===== config.mk =====
export PLATFORM = asap7
export DESIGN_NAME = pipe_stage_reg_flat
export DESIGN_NICKNAME = d
export VERILOG_FILES = /design/src/rtl/pipe_pkg.sv /design/src/rtl/pipe_stage_reg_if.sv /design/src/rtl/pipe_fwd_match.sv /design/src/rtl/pipe_stage_reg.sv /design/src/flat_wrapper.sv
export SDC_FILE = /design/constraint.sdc
export NUM_CORES = 1
export LEC_CHECK = 0
export BUFFER_PORTS_ARGS = -buffer_cell BUFx2_ASAP7_75t_R
export CAP_MARGIN = 30
export CORE_MARGIN = 2.5
export CORE_UTILIZATION = 45
export CORNER = TC
export DETAILED_ROUTE_END_ITERATION = 7
export PLACE_DENSITY = 0.76
export SYNTH_ARGS = -nofsm -noshare
export SYNTH_HDL_FRONTEND = slang
export SYNTH_SLANG_ARGS = --single-unit

===== constraint.sdc =====
# times in ps, capacitances in fF
create_clock -name clk -period 355 [get_ports clk]
set_clock_uncertainty 20 [all_clocks]
set_input_delay 35.5 -clock clk [delete_from_list [all_inputs] [get_ports clk]]
set_output_delay 35.5 -clock clk [all_outputs]
set_load 1 [all_outputs]

===== src/rtl/pipe_pkg.sv =====
// Shared constants and hazard-field types for the pipeline stage registers.
package pipe_pkg;

  localparam int              REG_ADDR_W = 5;
  localparam logic [4:0]      REG_ZERO   = 5'd0;
  localparam int              TNEW_MAX   = 5;
  localparam int              TNEW_HZ_W  = $clog2(TNEW_MAX + 1);

  typedef struct packed {
    logic                  valid;
    logic [REG_ADDR_W-1:0] a3;
    logic                  grf_en;
    logic [TNEW_HZ_W-1:0]  tnew;
  } stage_hz_t;

endpackage


===== src/rtl/pipe_stage_reg_if.sv =====
// Handshake bundle of one pipeline stage register: control, inputs, stage contents, forwarding query.
interface pipe_stage_reg_if
  import pipe_pkg::*;
#(
  parameter int PAYLOAD_W = 256,
  parameter int TNEW_W    = 3,
  parameter int CNT_W     = 16
) ();

  logic                  stall;
  logic                  flush;
  logic                  in_valid;
  logic [PAYLOAD_W-1:0]  in_payload;
  logic [REG_ADDR_W-1:0] in_a3;
  logic                  in_grf_en;
  logic [TNEW_W-1:0]     in_tnew;

  logic                  out_valid;
  logic [PAYLOAD_W-1:0]  out_payload;
  logic [REG_ADDR_W-1:0] out_a3;
  logic                  out_grf_en;
  logic [TNEW_W-1:0]     out_tnew;

  logic [REG_ADDR_W-1:0] q_rs;
  logic [REG_ADDR_W-1:0] q_rt;
  logic                  rs_hit;
  logic                  rs_ready;
  logic                  rt_hit;
  logic                  rt_ready;
  logic [CNT_W-1:0]      bubble_cnt;

  modport master (
    output stall, flush, in_valid, in_payload, in_a3, in_grf_en, in_tnew, q_rs, q_rt,
    input  out_valid, out_payload, out_a3, out_grf_en, out_tnew,
    input  rs_hit, rs_ready, rt_hit, rt_ready, bubble_cnt
  );

  modport slave (
    input  stall, flush, in_valid, in_payload, in_a3, in_grf_en, in_tnew, q_rs, q_rt,
    output out_valid, out_payload, out_a3, out_grf_en, out_tnew,
    output rs_hit, rs_ready, rt_hit, rt_ready, bubble_cnt
  );

endinterface


===== src/rtl/pipe_fwd_match.sv =====
// Forwarding match of one query address against a stage's registered hazard fields.
module pipe_fwd_match
  import pipe_pkg::*;
#(
  parameter int TNEW_W = 3
) (
  input  logic                  valid,
  input  logic [REG_ADDR_W-1:0] a3,
  input  logic                  grf_en,
  input  logic [TNEW_W-1:0]     tnew,
  input  logic [REG_ADDR_W-1:0] q_addr,
  output logic                  hit,
  output logic                  ready
);

  // $zero is never a real producer, so it can never be forwarded.
  assign hit   = valid & grf_en & (a3 != REG_ZERO) & (a3 == q_addr);
  assign ready = hit & (tnew == '0);

endmodule


===== src/rtl/pipe_stage_reg.sv =====
// Generic inter-stage pipeline register: opaque payload plus hazard fields, stall/flush, bubble counter.
module pipe_stage_reg
  import pipe_pkg::*;
#(
  parameter int PAYLOAD_W       = 256,
  parameter int TNEW_W          = 3,
  parameter bit BUBBLE_ON_STALL = 1'b0,
  parameter int CNT_W           = 16
) (
  input logic              clk,
  input logic              reset,
  pipe_stage_reg_if.slave  bus
);

  logic                  valid_q;
  logic [PAYLOAD_W-1:0]  payload_q;
  logic [REG_ADDR_W-1:0] a3_q;
  logic                  grf_en_q;
  logic [TNEW_W-1:0]     tnew_q;
  logic [CNT_W-1:0]      cnt_q;

  logic                  load_bubble;
  logic                  load_instr;
  logic [TNEW_W-1:0]     tnew_next;

  // An invalid input on a normal load is treated exactly like any other bubble.
  assign load_bubble = bus.flush
                     | (bus.stall & BUBBLE_ON_STALL)
                     | (~bus.stall & ~bus.in_valid);
  assign load_instr  = ~bus.flush & ~bus.stall & bus.in_valid;
  assign tnew_next   = (bus.in_tnew != '0) ? bus.in_tnew - 1'b1 : '0;

  always_ff @(posedge clk) begin
    if (reset) begin
      valid_q   <= 1'b0;
      payload_q <= '0;
      a3_q      <= '0;
      grf_en_q  <= 1'b0;
      tnew_q    <= '0;
      cnt_q     <= '0;
    end else begin
      if (load_bubble) begin
        valid_q   <= 1'b0;
        payload_q <= '0;
        a3_q      <= '0;
        grf_en_q  <= 1'b0;
        tnew_q    <= '0;
        if (cnt_q != '1) cnt_q <= cnt_q + 1'b1;
      end else if (load_instr) begin
        valid_q   <= 1'b1;
        payload_q <= bus.in_payload;
        a3_q      <= bus.in_a3;
        grf_en_q  <= bus.in_grf_en;
        tnew_q    <= tnew_next;
      end
    end
  end

  assign bus.out_valid   = valid_q;
  assign bus.out_payload = payload_q;
  assign bus.out_a3      = a3_q;
  assign bus.out_grf_en  = grf_en_q;
  assign bus.out_tnew    = tnew_q;
  assign bus.bubble_cnt  = cnt_q;

  pipe_fwd_match #(.TNEW_W(TNEW_W)) u_fwd_rs (
    .valid  (valid_q),
    .a3     (a3_q),
    .grf_en (grf_en_q),
    .tnew   (tnew_q),
    .q_addr (bus.q_rs),
    .hit    (bus.rs_hit),
    .ready  (bus.rs_ready)
  );

  pipe_fwd_match #(.TNEW_W(TNEW_W)) u_fwd_rt (
    .valid  (valid_q),
    .a3     (a3_q),
    .grf_en (grf_en_q),
    .tnew   (tnew_q),
    .q_addr (bus.q_rt),
    .hit    (bus.rt_hit),
    .ready  (bus.rt_ready)
  );

endmodule

===== src/flat_wrapper.sv =====
// flat-port wrapper written by rule: the top's interface ports become plain ports
module pipe_stage_reg_flat import pipe_pkg::*;
#(
  parameter int PAYLOAD_W       = 256,
  parameter int TNEW_W          = 3,
  parameter bit BUBBLE_ON_STALL = 1'b0,
  parameter int CNT_W           = 16
)
  (clk, reset, bus_stall, bus_flush, bus_in_valid, bus_in_payload, bus_in_a3, bus_in_grf_en, bus_in_tnew, bus_q_rs, bus_q_rt, bus_out_valid, bus_out_payload, bus_out_a3, bus_out_grf_en, bus_out_tnew, bus_rs_hit, bus_rs_ready, bus_rt_hit, bus_rt_ready, bus_bubble_cnt);
  pipe_stage_reg_if #(.PAYLOAD_W(PAYLOAD_W), .TNEW_W(TNEW_W), .CNT_W(CNT_W)) bus_i ();
  input logic clk;
  input logic reset;
  input wire logic [$bits(bus_i.stall)-1:0] bus_stall;
  input wire logic [$bits(bus_i.flush)-1:0] bus_flush;
  input wire logic [$bits(bus_i.in_valid)-1:0] bus_in_valid;
  input wire logic [$bits(bus_i.in_payload)-1:0] bus_in_payload;
  input wire logic [$bits(bus_i.in_a3)-1:0] bus_in_a3;
  input wire logic [$bits(bus_i.in_grf_en)-1:0] bus_in_grf_en;
  input wire logic [$bits(bus_i.in_tnew)-1:0] bus_in_tnew;
  input wire logic [$bits(bus_i.q_rs)-1:0] bus_q_rs;
  input wire logic [$bits(bus_i.q_rt)-1:0] bus_q_rt;
  output wire logic [$bits(bus_i.out_valid)-1:0] bus_out_valid;
  output wire logic [$bits(bus_i.out_payload)-1:0] bus_out_payload;
  output wire logic [$bits(bus_i.out_a3)-1:0] bus_out_a3;
  output wire logic [$bits(bus_i.out_grf_en)-1:0] bus_out_grf_en;
  output wire logic [$bits(bus_i.out_tnew)-1:0] bus_out_tnew;
  output wire logic [$bits(bus_i.rs_hit)-1:0] bus_rs_hit;
  output wire logic [$bits(bus_i.rs_ready)-1:0] bus_rs_ready;
  output wire logic [$bits(bus_i.rt_hit)-1:0] bus_rt_hit;
  output wire logic [$bits(bus_i.rt_ready)-1:0] bus_rt_ready;
  output wire logic [$bits(bus_i.bubble_cnt)-1:0] bus_bubble_cnt;
  assign bus_i.stall = bus_stall;
  assign bus_i.flush = bus_flush;
  assign bus_i.in_valid = bus_in_valid;
  assign bus_i.in_payload = bus_in_payload;
  assign bus_i.in_a3 = bus_in_a3;
  assign bus_i.in_grf_en = bus_in_grf_en;
  assign bus_i.in_tnew = bus_in_tnew;
  assign bus_i.q_rs = bus_q_rs;
  assign bus_i.q_rt = bus_q_rt;
  assign bus_out_valid = bus_i.out_valid;
  assign bus_out_payload = bus_i.out_payload;
  assign bus_out_a3 = bus_i.out_a3;
  assign bus_out_grf_en = bus_i.out_grf_en;
  assign bus_out_tnew = bus_i.out_tnew;
  assign bus_rs_hit = bus_i.rs_hit;
  assign bus_rs_ready = bus_i.rs_ready;
  assign bus_rt_hit = bus_i.rt_hit;
  assign bus_rt_ready = bus_i.rt_ready;
  assign bus_bubble_cnt = bus_i.bubble_cnt;
  pipe_stage_reg #(.PAYLOAD_W(PAYLOAD_W), .TNEW_W(TNEW_W), .BUBBLE_ON_STALL(BUBBLE_ON_STALL), .CNT_W(CNT_W)) u_core (.clk(clk), .reset(reset), .bus(bus_i));
endmodule

==> results.json, run 1 <==
{
  "die_w_um": 24.1,
  "m3_usage": 0.225,
  "period_share": 1.03,
  "synth-xor-area-share": 0.0148,
  "fmax_mhz": 2730,
  "grt_use_total": 0.120,
  "cts-root-buf": "BUFx4",
  "max_slew_margin": 0.0521,
  "syn_to_final_growth_pct": 55.2,
  "timing_worst_slew_pin_value_ps": 303,
  "clk_pin_slew_ps": 17,
  "yosysTopAreaCell": "DFFHQNx1",
  "start_util": 0.458,
  "m2_usage": 0.218,
  "firstDrtPassIters": 4,
  "min-delay-start": "bus_in_payload[168]",
  "ys_seq_area_frac": 0.498,
  "setup_viol": 3,
  "final_common_cell": "BUFx2",
  "syn_area_sq_um": 165,
  "r2r_setup_slack_ps": 50,
  "gp_congestion": 0.581,
  "whs_endpoint": "u_core.bus.out_payload[168]",
  "vias": 16780,
  "stdcell_count": 2529,
  "final_hold_viol_count": 0,
  "drcViolationCount": 0,
  "mostFrequentLayoutCells": "1135 x BUFx2, 286 x INVx1, 282 x DFFHQNx1",
  "reg2reg_depth": 6,
  "synth_warnings": 1,
  "cts_tree": "built",
  "hpwl_mm": 4.23,
  "synth_top_area_share": 0.498,
  "powerDensity_mw_per_mm2": 7850,
  "start_kind": "flop",
  "ys_ff_latch": 282,
  "synth_comb_area_leader": "compound AO/OA/AOI/OAI gates",
  "synth.distinct_cells": 22,
  "drt_wl_total_mm": 6.55,
  "synth_area_per_cell_sq_um": 0.130,
  "clock_latency_ps": 95,
  "busiest_layer": "M3",
  "pin_count": 566,
  "violations": "negative setup slack",
  "grt_pass1_vias": 14852,
  "dieArea_sq_um": 583,
  "initialDrtViolationCount": 525,
  "clockBufferDepth": 3,
  "htree_levels": 2,
  "drtAntennaViolNets": 0,
  "hold_depth": 5,
  "leakage_uw": 0.268,
  "numCtsBuffers": 35,
  "critPathMaxFanout": 3,
  "nNetsFinal": 2649,
  "slew_violations": 0,
  "total_power_uw": 2010,
  "grt_pass1_wl_mm": 8.80,
  "status": "finished, violations left",
  "synth_simple_gate_area_frac": 0.164,
  "r2r-start": "u_core.bus.bubble_cnt[1]",
  "worst_slack_ps": -11.1,
  "irDropWorstVdd_mv": 2.64,
  "cap_violations": 0,
  "syn-instance-count": 1272,
  "core_area_sq_um": 360,
  "drive_gt1_frac": 0.741,
  "arrival_ps": 311,
  "grt_max_degree": 144,
  "wire_per_inst_um": 2.59,
  "rows": 70,
  "vias_per_cell": 6.64,
  "synth_compound_area_frac": 0.208,
  "r2r_end": "u_core.bus.bubble_cnt[15]",
  "clkSinkCount": 282,
  "synth_area_leaders": "DFFHQNx1 50%, OA211x2 19%, OR2x2 14%",
  "hp-class": "input pin to flop",
  "end_kind": "output port",
  "syn_nets": 1552,
  "grt.overflow.total": 0,
  "critical_path_class": "flop to output port",
  "min_period_ps": 366,
  "grt_setup_unrepaired": "true",
  "critical_path_required_ps": 300,
  "num_antenna_cells": 0,
  "portBuffers": 565,
  "die_h_um": 24.1,
  "grtUsagem4": 0.0914,
  "synth_fa_ha_area_frac": 0,
  "placed_cells": 1906
}
==> layer usage <==
metal / vias up / routed length, um
M5: 8 / 488
M4: 385 / 1170
M3: 1682 / 2980
M6: 0 / 7
M2: 8448 / 1900
M1: 6257 / -
M7: - / 0
==> synth_stat cells <==
cell and count:
AND2x2 9, AND3x1 9, AND4x1 5, AO21x1 6, AOI211x1 5, AOI21x1 4, BUFx2 88, DFFHQNx1 282
INVx1 287, NAND2x1 1, NOR2x1 5, OA211x2 270, OA21x2 4, OAI21x1 5, OR2x2 265, OR3x1 7
OR4x1 1, OR4x2 3, OR5x1 1, XNOR2x1 2, XNOR2x2 3, XOR2x2 10
==> power by group <==
part / internal (uW) / switching (uW) / total [uW]
clock: 412 / 332 / 744
sequential: 967 / 6.24 / 974
combinational: 180 / 113 / 293
total: 1560 / 451 / 2010
==> state kept, by name, indices dropped and copies added, names as in the netlist <==
register	count
u_core.bus.out_grf_en	1
u_core.bus.out_a3	5
u_core.bus.out_payload	256
u_core.bus.out_tnew	3
u_core.bus.bubble_cnt	16
u_core.bus.out_valid	1
==> through the flow <==
| step | hold WS (ps) | setup WS, ps | setup TNS, ps | instance area (sq um) | util |
|---|---|---|---|---|---|
| global route | 0.141 | -27.9 | -86.7 | 256 | 0.710 |
| finish | 6.17 | -11.1 | -28.4 | 256 | 0.710 |
| CTS | -27.9 | -19.0 | -38.5 | 244 | 0.677 |
| global placement | 37.6 | 63.5 | 0 | 206 | 0.573 |
| floorplan | 10.2 | 71.2 | 0 | 165 | - |
| detailed placement | 37.6 | 59.8 | 0 | 206 | 0.573 |
==> critical path, stage by stage (launching register included) <==
cell and delay [ps]:
DFFHQNx1 61, INVx1 19, OR4x1 19, OA211x2 27, AND4x1 35, AND4x1 33
BUFx3 20
==> how the worst max path moves through the flow <==
stage                                    startpoint                   endpoint
after floorplan           u_core.bus.bubble_cnt[11]   u_core.bus.bubble_cnt[0]
after global routing           u_core.bus.out_a3[4]               bus_rs_ready
after global placement    u_core.bus.bubble_cnt[11]   u_core.bus.bubble_cnt[0]
after CTS                      u_core.bus.out_a3[4]               bus_rs_ready
after detailed placement   u_core.bus.bubble_cnt[1]  u_core.bus.bubble_cnt[13]
final                          u_core.bus.out_a3[1]               bus_rt_ready
==> layout make-up <==
| class | instances | area, sq um |
|---|---|---|
| tap | 140 | 4.08 |
| timing repair buffer | 1148 | 85.3 |
| multi-input combinational | 615 | 63.8 |
| inverter | 287 | 12.6 |
| clock buffer | 56 | 7.95 |
| sequential | 282 | 82.2 |
| clock inverter | 1 | 0.0729 |
| fill | 1339 | 104 |
==> cells by family (layout without fill, tap and decap cells) <==
group,after synthesis,in the layout
buf+inv,375,1492
simple gates,306,306
xor+xnor,15,15
compound gates,294,294
flops,282,282
==> what timing repair did <==
item / 4_1_cts / 5_1_grt
setup buffers: 5 / 2
hold endpoints to repair: 279 / 84
resized for setup: 3 / 3
setup endpoints to repair: 4 / 4
gates cloned: 0 / 0
pin swaps: 8 / 5
hold buffers: 395 / 164
Note: power is estimated with default switching activity, not from simulation.
==> run 2: changes to the inputs <==
--- a/config.mk
+++ b/config.mk
@@ -10,8 +10,11 @@
 export CORE_MARGIN = 2.5
 export CORE_UTILIZATION = 45
 export CORNER = TC
+export CTS_BUF_LIST = BUFx16f_ASAP7_75t_R
 export DETAILED_ROUTE_END_ITERATION = 7
 export PLACE_DENSITY = 0.76
+export RECOVER_POWER = 50
 export SYNTH_ARGS = -nofsm -noshare
 export SYNTH_HDL_FRONTEND = slang
 export SYNTH_SLANG_ARGS = --single-unit
+export TNS_END_PERCENT = 30
==> run 2 against run 1 <==
Effect of this change: the run ends with max-slew violations, negative setup slack unresolved; via count down 12%; utilization down 6.7 points; global-route usage down 0.85 points; die area unchanged; total power down 7.0%.
==> results.json, run 2 (synthesis gave the netlist of run 1 again) <==
{
  "status": "finished, violations left",
  "violations": "max-slew violations, negative setup slack",
  "syn_to_final_growth_pct": 40.6,
  "arrival_ps": 397,
  "critPathMaxFanout": 143,
  "initialDrtViolationCount": 561,
  "slowest_delay_ps": 120,
  "mostFrequentLayoutCells": "839 x BUFx2, 287 x INVx1, 282 x DFFHQNx1",
  "total_power_uw": 1870,
  "critical_path_class": "input pin to flop",
  "m3_length_mm": 2.41,
  "final.setup.tns_ps": -35.7,
  "cp_common_cell": "BUFx2",
  "nNetsFinal": 2333,
  "clock_power_share": 0.355,
  "leakage_uw": 0.244,
  "largest_reg_flops": 256,
  "grt_pass1_wl_mm": 8.27,
  "grt.overflow.total": 0,
  "grt_use_total": 0.111,
  "clkSinkCount": 282,
  "die_w_um": 24.1,
  "cts-root-buf": "BUFx16f",
  "wl_m2_mm": 1.80,
  "period_share": 1.01,
  "vias": 14743,
  "critical_path_required_ps": 393,
  "rows": 70,
  "timing.hold.ws_ps": 3.41,
  "cts_tree": "built",
  "power_frac_seq": 0.520,
  "portBuffers": 565,
  "setup_viol": 18,
  "grt_pass1_vias": 13908,
  "wire_per_inst_um": 2.59,
  "max_slew_margin": -0.196,
  "clk_pin_slew_ps": 17,
  "end_kind": "flop",
  "drcViolationCount": 0,
  "slew_violations": 111,
  "clock_latency_ps": 70,
  "grt_max_degree": 144,
  "firstDrtPassIters": 4,
  "start_kind": "input pin",
  "timing_worst_slew_pin_value_ps": 383,
  "pin_count": 566,
  "cap_violations": 0,
  "clockBufferDepth": 3,
  "hp-class": "input pin to flop",
  "min_period_ps": 359,
  "num_antenna_cells": 0,
  "drt_wl_total_mm": 5.70,
  "numCtsBuffers": 16,
  "vias_per_cell": 6.70,
  "hpwl_mm": 4.23,
  "core_area_sq_um": 360,
  "switchingPower_uw": 426,
  "drive_gt1_frac": 0.699,
  "slowest_stage": "OA211x2",
  "powerDensity_mw_per_mm2": 8060,
  "crit_chain": "BUFx2 > BUFx2 > BUFx2 > INVx1 > AND3x1 > BUFx3 > OA211x2",
  "dieArea_sq_um": 583,
  "irDropWorstVdd_mv": 3.35,
  "worst_slack_ps": -3.95,
  "start_util": 0.458,
  "power_frac_comb": 0.125,
  "p_int_uw": 1440,
  "drtAntennaViolNets": 0,
  "final_hold_viol_count": 0,
  "htree_levels": 1,
  "final_common_cell": "BUFx2",
  "wl_m4_mm": 1.04,
  "swShare": 0.228,
  "die_h_um": 24.1,
  "place_ws_ps": 59.8,
  "fmax_mhz": 2790,
  "fin_util": 0.644,
  "gp_congestion": 0.581
}
[run 2: cell count changes in the layout (fill, tap and decap cells not counted), sizes merged]
| cell | delta |
|---|---|
| BUF | -336 |
| CKINVDC | +1 |
| INV | +6 |
[run 2: timing repair]
item / in CTS / in global routing
hold buffers: 267 / 0
setup endpoints to repair: 0 / 2
setup buffers: 0 / 2
resized for setup: 0 / 3
hold endpoints to repair: 264 / 0
[run 2: routing by layer]
metal  track usage  share of wire  vias up
M7               0              0        -
M6               0              0        0
M5          0.0459          0.078        4
M4          0.0812           0.18      329
M3           0.206           0.42     1326
M2           0.218           0.32     7472
M1               -              -     5612
[run 2: path summary, 6_finish.rpt]
check	start	end	slack (ps)	depth (start not counted)
setup reg to reg	u_core.bus.bubble_cnt[1]	u_core.bus.bubble_cnt[15]	52	6
setup / recovery	reset	u_core.bus.out_payload[135]	-4	7
hold reg to reg	u_core.bus.bubble_cnt[0]	u_core.bus.bubble_cnt[0]	42	1
hold / removal	bus_in_payload[136]	u_core.bus.out_payload[136]	3	3
[run 2: power groups by stage]
stage	sequential [uW]	combinational [uW]	clock (uW)
4_1_cts	973	231	669
2_1_floorplan	1000	96.2	0
3_3_place_gp	1000	177	0
3_5_place_dp	1000	178	0
6_report	972	234	664
5_1_grt	969	243	693
[run 2: cell type report]
class / count / area [sq um]
inverter: 287 / 12.6
clock inverter: 8 / 0.714
tap: 140 / 4.08
sequential: 282 / 82.2
clock buffer: 17 / 5.45
fill: 1598 / 128
multi-input combinational: 615 / 63.8
timing repair buffer: 851 / 63.1
[run 2: critical path: cells and delay by family]
family | cells | cell delay, ps
AO/OA/AOI/OAI | 1 | 120
AND/OR/NAND/NOR | 1 | 25
buffers and inverters | 5 | 125
[run 2: stage by stage]
stage | area (sq um) | std cells
detailed placement | 206 | 1906
floorplan | 165 | 1272
global placement | 206 | 1906
finish | 232 | 2200
global route | 232 | 2200
CTS | 232 | 2198
==> run 3: changes to the inputs <==
--- a/config.mk
+++ b/config.mk
@@ -7,7 +7,7 @@
 export LEC_CHECK = 0
 export BUFFER_PORTS_ARGS = -buffer_cell BUFx2_ASAP7_75t_R
 export CAP_MARGIN = 30
-export CORE_MARGIN = 2.5
+export CORE_MARGIN = 1
 export CORE_UTILIZATION = 45
 export CORNER = TC
 export CTS_BUF_LIST = BUFx16f_ASAP7_75t_R
==> run 3 against run 2 <==
Effect of this change: the flow still finishes with violations (max-slew violations, negative setup slack); via count fell by 1.3%; fmax fell by 1.9%; cell area barely moved; hold slack improved by 0.11 ps; critical path depth fell by 1; clock power rose by 4.1%; cell count barely moved; sequential cell count did not move; die area fell by 23%; non-clock buffer count fell by 4.
==> results.json, run 3 (synthesis gave the netlist of run 1 again) <==
{
  "timing_worst_slew_pin_value_ps": 450,
  "drcViolationCount": 0,
  "final_common_cell": "BUFx2",
  "clkSinkCount": 282,
  "nFillCells": 1579,
  "gp_congestion": 0.599,
  "powerDensity_mw_per_mm2": 8150,
  "portBuffers": 565,
  "die_h_um": 21.1,
  "critical_path_required_ps": 388,
  "timing.hold.ws_ps": 3.52,
  "cap_violations": 0,
  "num_antenna_cells": 0,
  "critPathMaxFanout": 147,
  "start_util": 0.457,
  "fmax_mhz": 2730,
  "grt.overflow.total": 0,
  "worst_slack_ps": -10.8,
  "mostFrequentLayoutCells": "830 x BUFx2, 287 x INVx1, 282 x DFFHQNx1",
  "arrival_ps": 399,
  "grt_setup_unrepaired": "true",
  "status": "finished, violations left",
  "syn_to_final_growth_pct": 40.6,
  "vias_per_cell": 6.62,
  "largest_reg_flops": 256,
  "drive_gt1_frac": 0.699,
  "numCtsBuffers": 16,
  "clk_pin_slew_ps": 17,
  "nNetsFinal": 2329,
  "wl_m4_um": 800,
  "firstDrtPassIters": 4,
  "core_area_sq_um": 361,
  "irDropWorstVdd_mv": 5.67,
  "wl_m2_mm": 1.53,
  "pin_count": 566,
  "start_kind": "input pin",
  "grt_use_total": 0.123,
  "clock_latency_ps": 70,
  "hpwl_mm": 3.31,
  "leakage_uw": 0.245,
  "violations": "max-slew violations, negative setup slack",
  "die_w_um": 21.1,
  "dieArea_sq_um": 447,
  "slew_violations": 116,
  "period_share": 1.03,
  "drt_wl_total_mm": 4.77,
  "grt_pass1_vias": 13896,
  "max_slew_margin": -0.405,
  "m3_length_mm": 2.14,
  "cts_tree": "built",
  "vias": 14554,
  "initialDrtViolationCount": 313,
  "setup_viol": 40,
  "final_hold_viol_count": 0,
  "htree_levels": 1,
  "rows": 70,
  "grt_max_degree": 158,
  "min_period_ps": 366,
  "drtAntennaViolNets": 0,
  "hp-class": "input pin to flop",
  "critical_path_class": "input pin to flop",
  "cts-root-buf": "BUFx16f",
  "clockBufferDepth": 3,
  "wire_per_inst_um": 2.17,
  "grt_pass1_wl_mm": 7.27,
  "end_kind": "flop",
  "final.setup.tns_ps": -296
}
==> run 3: path summary, 6_finish.rpt <==
path | from | to | slack [ps] | cells after the start
max reg2reg | u_core.bus.bubble_cnt[1] | u_core.bus.bubble_cnt[15] | 52 | 6
min reg2reg | u_core.bus.bubble_cnt[0] | u_core.bus.bubble_cnt[0] | 42 | 1
min | bus_in_payload[202] | u_core.bus.out_payload[202] | 4 | 3
max | bus_flush | u_core.bus.out_payload[120] | -11 | 6
==> run 3: repair_timing <==
action / CTS / global route
endpoints found under the hold margin: 263 / 1
setup buffers: 0 / 4
hold buffers: 265 / 1
endpoints found under the setup margin: 0 / 2
gates resized for setup: 0 / 4
==> run 3: critical path: stages <==
cell and delay (ps):
BUFx2 16, BUFx2 21, INVx1 20, AND3x1 34, BUFx4 68, OA211x2 74
==> run 3: cell type report <==
cell class                      instances  area, sq um  share of cell area
Tap cell                              140         4.08              0.0176
Sequential cell                       282         82.2               0.354
Timing Repair Buffer                  847         62.9               0.271
Clock inverter                         10        0.612             0.00264
Inverter                              287         12.6              0.0543
Multi-Input combinational cell        615         63.8               0.275
Clock buffer                           18         5.77              0.0249
==> run 3: routing by layer <==
layer,part of all wire,vias to the layer above,track usage
M2,0.32,7391,0.249
M1,-,5606,-
M3,0.45,1245,0.238
M4,0.17,310,0.0781
M6,0,0,0
M5,0.062,2,0.0425
M7,0,-,0
==> run 3: where the power goes <==
group	switching [uW]	total [uW]	internal, uW
Combinational	91.4	230	139
Sequential	5.87	970	964
Clock	333	691	358
Total	430	1890	1460
==> run 3: stage by stage <==
step	util	instances	power (uW)	setup slack, ps	cell area [sq um]
6_report	0.642	2199	1890	-10.8	232
3_5_place_dp	0.571	1901	1180	61.4	206
5_1_grt	0.642	2199	1930	-3.89	232
3_3_place_gp	0.571	1901	1180	64.6	206
2_1_floorplan	-	1272	1100	71.2	165
4_1_cts	0.642	2194	1900	1.50	232
